## src/rtl/rx_timer_pkg.sv

```systemverilog
// Shared types and default timing for the RX bit timer.
// Optional feature macro: RX_BIT_TIMER_RESYNC_EN (realign phase on edges in RUN).
package rx_timer_pkg;

   typedef enum logic [1:0] {
      IDLE,
      SYNC,
      RUN
   } rx_timer_state_t;

   localparam int RX_CLKS_PER_BIT  = 8;
   localparam int RX_SAMPLE_POINT  = 3;
   localparam int RX_BITS_PER_BYTE = 8;

endpackage

```

## src/rtl/flex_counter.sv

```systemverilog
// Counter with clear, load, count-enable and a programmable rollover value.
// Priority: clear, then load, then count.
module flex_counter #(
   parameter int WIDTH = 4
) (
   input  logic             clk,
   input  logic             n_rst,
   input  logic             clear_i,
   input  logic             load_i,
   input  logic [WIDTH-1:0] load_val_i,
   input  logic             count_en_i,
   input  logic [WIDTH-1:0] rollover_i,
   output logic [WIDTH-1:0] count_o
);

   logic [WIDTH-1:0] count_q;
   logic [WIDTH-1:0] count_d;

   // next count: explicit wrap compare, never relies on 2^N rollover
   always_comb begin
      count_d = count_q;
      if (clear_i) begin
         count_d = '0;
      end else if (load_i) begin
         count_d = load_val_i;
      end else if (count_en_i) begin
         if (count_q == rollover_i) begin
            count_d = '0;
         end else begin
            count_d = count_q + 1'b1;
         end
      end
   end

   // count register
   always_ff @(posedge clk or negedge n_rst) begin
      if (!n_rst) begin
         count_q <= '0;
      end else begin
         count_q <= count_d;
      end
   end

   assign count_o = count_q;

endmodule

```

## src/rtl/rx_bit_timer.sv

```systemverilog
// RX bit timer: locks on the first edge, strobes mid-bit, counts bits.
// Optional feature macro: RX_BIT_TIMER_RESYNC_EN (edges in RUN reset phase to 1).
module rx_bit_timer
   import rx_timer_pkg::*;
#(
   parameter int CLKS_PER_BIT  = RX_CLKS_PER_BIT,
   parameter int SAMPLE_POINT  = RX_SAMPLE_POINT,
   parameter int BITS_PER_BYTE = RX_BITS_PER_BYTE
) (
   input  logic                             clk,
   input  logic                             n_rst,
   input  logic                             enable_i,
   input  logic                             edge_found_i,
   output logic                             shift_strobe_o,
   output logic                             byte_done_o,
   output logic [$clog2(BITS_PER_BYTE)-1:0] bit_count_o,
   output logic                             locked_o
);

   localparam int PW = $clog2(CLKS_PER_BIT);
   localparam int BW = $clog2(BITS_PER_BYTE);

   localparam logic [PW-1:0] PH_LAST   = PW'(CLKS_PER_BIT - 1);
   localparam logic [PW-1:0] PH_SAMPLE = PW'(SAMPLE_POINT);
   localparam logic [PW-1:0] PH_ONE    = PW'(1);
   localparam logic [BW-1:0] BC_LAST   = BW'(BITS_PER_BYTE - 1);
   localparam logic [BW-1:0] BC_ZERO   = '0;

   rx_timer_state_t state_q;
   rx_timer_state_t state_d;

   logic [PW-1:0] phase;
   logic [BW-1:0] bit_count;

   logic clr;
   logic phase_load;
   logic phase_run;
   logic strobe;
   logic byte_done;

   // state register
   always_ff @(posedge clk or negedge n_rst) begin
      if (!n_rst) begin
         state_q <= IDLE;
      end else begin
         state_q <= state_d;
      end
   end

   // next state, counter controls and strobes
   always_comb begin
      state_d    = state_q;
      clr        = 1'b0;
      phase_load = 1'b0;
      strobe     = 1'b0;
      byte_done  = 1'b0;
      unique case (state_q)
         IDLE: begin
            clr = 1'b1;
            if (enable_i) begin
               state_d = SYNC;
            end
         end
         SYNC: begin
            if (!enable_i) begin
               state_d = IDLE;
               clr     = 1'b1;
            end else if (edge_found_i) begin
               // edge cycle is phase 0, so next is 1
               state_d    = RUN;
               phase_load = 1'b1;
            end
         end
         RUN: begin
            if (!enable_i) begin
               state_d = IDLE;
               clr     = 1'b1;
            end else begin
               strobe    = (phase == PH_SAMPLE);
               byte_done = strobe && (bit_count == BC_LAST);
`ifdef RX_BIT_TIMER_RESYNC_EN
               phase_load = edge_found_i;
`endif
            end
         end
         default: begin
            state_d = IDLE;
            clr     = 1'b1;
         end
      endcase
   end

   assign phase_run = (state_q == RUN);

   flex_counter #(
      .WIDTH(PW)
   ) u_phase (
      .clk       (clk),
      .n_rst     (n_rst),
      .clear_i   (clr),
      .load_i    (phase_load),
      .load_val_i(PH_ONE),
      .count_en_i(phase_run),
      .rollover_i(PH_LAST),
      .count_o   (phase)
   );

   flex_counter #(
      .WIDTH(BW)
   ) u_bit_count (
      .clk       (clk),
      .n_rst     (n_rst),
      .clear_i   (clr),
      .load_i    (1'b0),
      .load_val_i(BC_ZERO),
      .count_en_i(strobe),
      .rollover_i(BC_LAST),
      .count_o   (bit_count)
   );

   assign shift_strobe_o = strobe;
   assign byte_done_o    = byte_done;
   assign bit_count_o    = bit_count;
   assign locked_o       = phase_run;

endmodule

```

## config.mk

```make
export PLATFORM = asap7
export DESIGN_NAME = rx_bit_timer
export DESIGN_NICKNAME = d
export VERILOG_FILES = /design/src/rtl/rx_timer_pkg.sv /design/src/rtl/flex_counter.sv /design/src/rtl/rx_bit_timer.sv
export SDC_FILE = /design/constraint.sdc
export NUM_CORES = 1
export LEC_CHECK = 0
export BUFFER_PORTS_ARGS = -buffer_cell BUFx2_ASAP7_75t_R
export CORE_AREA = 1 1 5.1 5.3
export CORNER = WC
export DETAILED_ROUTE_END_ITERATION = 8
export DIE_AREA = 0 0 6.1 6.3
export GPL_TIMING_DRIVEN = 0
export PLACE_DENSITY = 0.64
export SETUP_SLACK_MARGIN = 20.0
export SKIP_CTS_REPAIR_TIMING = 1
export SLEW_MARGIN = 20
export SYNTH_ARGS = -nofsm -noshare
export SYNTH_HDL_FRONTEND = slang
export SYNTH_SLANG_ARGS = --single-unit
```

## constraint.sdc

```tcl
# times in ps, capacitances in fF
create_clock -name clk -period 470 [get_ports clk]
set_clock_uncertainty 15 [all_clocks]
set_input_delay 70.5 -clock clk [delete_from_list [all_inputs] [get_ports clk]]
set_output_delay 70.5 -clock clk [all_outputs]
set_load 5 [all_outputs]
```

==> impl_metrics.toml, run 1 <==
[routing]
routedWlPerCell_microns = 1.12
wl_microns = 116
viasPerCell = 4.89
drt_iter0_drc = 16
drt.antenna.violating_nets = 0
dr_total_vias = 509
drc = 0
drtPass1Iterations = 2

[setup_path]
critPathArrivalTime_ps = 376
end_kind = "output pin"
cp_max_fo = 4
cp-start-kind = "register"
crit_type = "reg2out"
crit_required_ps = 385

[synth]
ys_seq_area_frac = 0.456
synthCells = 50
synth.cell_area_sq_um = 6.65
syn_avg_cell_area_sq_um = 0.133
ys_ff_latch = 8
synth_cell_types = 20
yosys_warnings = 1

[timing]
setup_viol = 0
rsz0062_at_grt = "true"
report.final.slew_viol_count = 0
slew_headroom = 0.766
max_freq_mhz = 2170
hold_violations = 0
fin_crit_ps = 462
fin_ws_ps = 8.28
period_share = 0.982
tightestPinTransition_ps = 75.0

[clocking]
root_buffer = "BUFx2"
clock-sinks = 8
tritoncts = "built"
clock_latency_ps = 55
cts_max_path_buffers = 2
htree_levels = 1
numCtsBuffers = 3
clk_pin_slew_worst_paths_ps = 25

[floorplanning]
ios = 10
die_h_microns = 6.30
floorplan.initialDensity = 0.405
num_rows = 15
die_x_microns = 6.10
die_area_sq_um = 38.4
core-area_sq_um = 16.4

[power]
power_density_nw_per_um2 = 2840
sequentialPowerShare = 0.405
power.total_mw = 0.0259
p_sw_mw = 0.00867
ir_drop_mv = 0.850
pwr-share-comb = 0.199
p_int_mw = 0.0172
p_sw_frac = 0.334
clkPwrFrac = 0.396
leakage_nw = 101

[layout]
fillers = 105
layout.nets = 80
area.growth.synth_to_final_pct = 37.5
multi_input_area_sq_um = 3.09
drive_above_1_share = 0.419
regArea_sq_um = 3.03
final_cells = 104
final_cell_mix = "BUFx2, INVx1, DFFASRHQNx1, TIEHIx1"
final_common_cell = "BUFx2"
diodes = 0

[placement]
port_buffers = 9
pre_cts_slack_ps = 23.6
gp_congestion = 0.457
post-place-cells = 96
dp_hpwl_microns = 87.8

[run]
drv_cap = 0

[run_status]
status = "completed"

[grt]
grt.overflow.total = 0
grt_start_max_net_pins = 9
grt_pass1_wl_microns = 187
grt_pass1_vias = 447
grt_usage = 0.0393

[hold_path]
min_path_type = "in2async"
## layout make-up
cell class / instances / area share
Sequential cell: 8 / 0.332
Multi-Input combinational cell: 31 / 0.338
Tie cell: 8 / 0.0383
Tap cell: 30 / 0.0957
Inverter: 9 / 0.0447
Buffer: 1 / 0.00797
Clock buffer: 3 / 0.0239
Timing Repair Buffer: 14 / 0.120
## kinds of logic (layout without fill, tap and decap cells)
group	Yosys count	in the layout	share of synthesized area
buffers and inverters	10	27	0.0724
XOR/XNOR	1	1	0.0263
AO/OA/AOI/OAI	11	11	0.178
other	1	8	0.00658
AND/OR/NAND/NOR	19	19	0.261
flip-flops	8	8	0.456
## power by group through the flow
stage | logic, mW | clock network (mW) | registers [mW]
6_report | 0.00517 | 0.0103 | 0.0105
5_1_grt | 0.00546 | 0.0109 | 0.0105
4_1_cts | 0.00479 | 0.0103 | 0.0105
3_5_place_dp | 0.00477 | 0 | 0.0108
3_3_place_gp | 0.00476 | 0 | 0.0108
2_1_floorplan | 0.00349 | 0 | 0.0107
## final timing paths
kind	from	end	slack (ps)	depth (start not counted)
worst max-delay path	u_phase.count_o[1]	byte_done_o	8	5
worst min-delay path	n_rst	u_phase.count_o[2]	20	2
worst max register to register	u_phase.count_o[1]	u_bit_count.count_o[2]	89	5
worst min register to register	u_bit_count.count_o[1]	u_bit_count.count_o[2]	102	2
max in group asynchronous	n_rst	u_bit_count.count_o[1]	400	2
min in group clk	edge_found_i	u_phase.count_o[0]	41	3
## synth_stat cells (all sizes together)
| cell | number | area share |
|---|---|---|
| OR2 | 1 | 0.013 |
| AOI21 | 3 | 0.053 |
| OR3 | 5 | 0.066 |
| XNOR2 | 1 | 0.026 |
| DFFASRHQN | 8 | 0.46 |
| NOR2 | 1 | 0.013 |
| AND2 | 5 | 0.066 |
| OR5 | 1 | 0.018 |
| BUF | 1 | 0.011 |
| AND3 | 4 | 0.057 |
| NAND2 | 1 | 0.013 |
| OA21 | 3 | 0.046 |
| OAI21 | 2 | 0.035 |
| AND4 | 1 | 0.015 |
| TIEHI | 1 | 0.0066 |
| OA211 | 1 | 0.018 |
| AO21 | 2 | 0.026 |
| INV | 9 | 0.061 |
## critical path: stages, from the launching register on
cell	delay (ps)
DFFASRHQNx1	110
OR2x2	47
OR5x1	70
OR3x1	52
INVx2	14
BUFx6f	27
## flip-flops by register name, indices dropped and copies added, names as in the netlist
| name | cells |
|---|---|
| state_q | 2 |
| u_bit_count.count_o | 3 |
| u_phase.count_o | 3 |
## routing by layer
metal  vias to the layer above  routed length (microns)  track usage
M7                           -                        0            0
M6                           0                        0            0
M5                           0                        5       0.0239
M4                           3                       16       0.0218
M3                          30                       53       0.0667
M2                         272                       40       0.0840
M1                         204                        -            -
## through the flow
step	setup TNS [ps]	utilization	instance area [sq um]	hold slack (ps)
global route	-1.39	0.557	9.14	19.8
global placement	0	0.517	8.49	59.1
floorplan	0	-	6.95	27.3
detailed placement	0	0.517	8.49	59.5
CTS	-40.0	0.531	8.70	-2.23
finish	0	0.557	9.14	19.6
(Power assumes the default switching activity.)
==> inputs of run 2 (changes only) <==
--- a/config.mk
+++ b/config.mk
@@ -6,12 +6,13 @@
 export NUM_CORES = 1
 export LEC_CHECK = 0
 export BUFFER_PORTS_ARGS = -buffer_cell BUFx2_ASAP7_75t_R
-export CORE_AREA = 1 1 5.1 5.3
+export CORE_AREA = 1.2 1.2 5.3 5.5
 export CORNER = WC
 export DETAILED_ROUTE_END_ITERATION = 8
-export DIE_AREA = 0 0 6.1 6.3
+export DIE_AREA = 0 0 6.5 6.7
 export GPL_TIMING_DRIVEN = 0
 export PLACE_DENSITY = 0.64
+export RECOVER_POWER = 50
 export SETUP_SLACK_MARGIN = 20.0
 export SKIP_CTS_REPAIR_TIMING = 1
 export SLEW_MARGIN = 20
==> run 2 against run 1 <==
Compared with the run above:
- sequential share of layout area fell by 1.6 points
- via count rose by 2.2%
- sequential power barely moved
- sequential cell count did not move
- largest cell class unchanged
- maximum frequency rose by 2.0%
- first-iteration DRC count fell by 81%
- highest routed layer unchanged
- global-route usage fell by 0.29 points
- critical path type unchanged
==> impl_metrics.toml, run 2 (synthesis results as in run 1) <==
[layout]
drive_above_1_share = 0.475
final_common_cell = "BUFx2"
final_cell_mix = "BUFx2, DFFASRHQNx1, TIEHIx1"
fillers = 90
utilization = 0.585
layout.nets = 86
post-route-cell-area_sq_um = 9.59
diodes = 0
area.growth.synth_to_final_pct = 44.3
final_cells = 110

[floorplanning]
core-area_sq_um = 16.4
die_h_microns = 6.70
num_rows = 15
floorplan.initialDensity = 0.405
die_area_sq_um = 43.6
ios = 10
die_x_microns = 6.50

[setup_path]
cp-start-kind = "register"
crit_type = "reg2out"
reg2reg_from = "state_q[0]"
worstSetupEndpoint = "byte_done_o"
end_kind = "output pin"
cp_max_fo = 5
reg2reg_slack_ps = 87
rr_endpoint = "u_bit_count.count_o[1]"
crit_required_ps = 385
critPathArrivalTime_ps = 367
timing.reg2reg.worst_path_depth = 6
crit_path_start = "state_q[0]"

[power]
leakage_nw = 109
ir_drop_mv = 0.810
power_density_nw_per_um2 = 2750

[timing]
max_freq_mhz = 2210
hold_violations = 0
report.final.slew_viol_count = 0
rsz0062_at_grt = "true"
hold_slack_ps = 21.1
tightestPinTransition_ps = 74.3
period_share = 0.963
setup_viol = 0
fin_ws_ps = 17.4
fin_crit_ps = 453
slew_headroom = 0.768

[routing]
viasPerCell = 4.73
m4_length_microns = 9
drt.antenna.violating_nets = 0
wl_m2_microns = 51
routedWlPerCell_microns = 1.06
drc = 0
drtPass1Iterations = 3
top_layer = "M5"
dr_total_vias = 520
m3_length_microns = 48
wl_microns = 117
drt_iter0_drc = 3

[clocking]
htree_levels = 1
numCtsBuffers = 3
root_buffer = "BUFx2"
clk_pin_slew_worst_paths_ps = 23
tritoncts = "built"
clock_latency_ps = 54
clock-sinks = 8
cts_max_path_buffers = 2

[placement]
dp_hpwl_microns = 86.9
pre_cts_slack_ps = 23.2
placed_area_sq_um = 8.49
port_buffers = 9
gp_congestion = 0.450
post-place-cells = 96

[grt]
grt.overflow.total = 0
grt_pass1_vias = 474
grt_usage = 0.0365
grt_pass1_wl_microns = 194
grt_start_max_net_pins = 9

[hold_path]
min_path_type = "in2async"

[run_status]
status = "completed"

[run]
drv_cap = 0
-- run 2: changes by cell type in the layout (fill, tap and decap cells not counted) --
cell   delta
BUFx2     +6
INVx1     -1
INVx2     +1
-- run 2: how the worst min path moves through the flow --
stage / to / start / slack [ps]
2_1_floorplan: state_q[0] / n_rst / 27
3_3_place_gp: u_phase.count_o[2] / n_rst / 59
3_5_place_dp: u_phase.count_o[2] / n_rst / 60
4_1_cts: u_phase.count_o[2] / n_rst / -3
5_1_grt: state_q[0] / n_rst / 19
6_report: u_phase.count_o[2] / n_rst / 21
-- run 2: area by class of cell --
| class | count | area, sq um | share of cell area |
|---|---|---|---|
| plain buffers | 1 | 0.0729 | 0.00760 |
| tie cells | 8 | 0.350 | 0.0365 |
| clock buffers | 3 | 0.219 | 0.0228 |
| well taps | 30 | 0.875 | 0.0912 |
| flip-flops and latches | 8 | 3.03 | 0.316 |
| repair buffers | 20 | 1.53 | 0.160 |
| inverters | 9 | 0.423 | 0.0441 |
| multi-input cells | 31 | 3.09 | 0.322 |
-- run 2: critical path: stages (launching register included) --
cell and delay [ps]:
DFFASRHQNx1 107, INVx2 23, OR5x1 86, OR3x1 54, INVx2 14, BUFx6f 27
-- run 2: where the power goes --
part | internal (mW) | switching, mW
logic | 0.00255 | 0.00309
registers | 0.00995 | 0.000521
clock network | 0.00507 | 0.00505
-- run 2: through the flow --
step	setup TNS [ps]	power [mW]
after CTS	-41.5	0.0258
after detailed placement	0	0.0155
after global routing	0	0.0278
after floorplan	0	0.0142
final	0	0.0263
after global placement	0	0.0155
-- run 2: routing by layer --
metal	global-route usage	vias to the layer above
M1	-	215
M2	0.0769	277
M3	0.0625	22
M4	0.0155	6
M5	0.0267	0
M6	0	0
M7	0	-
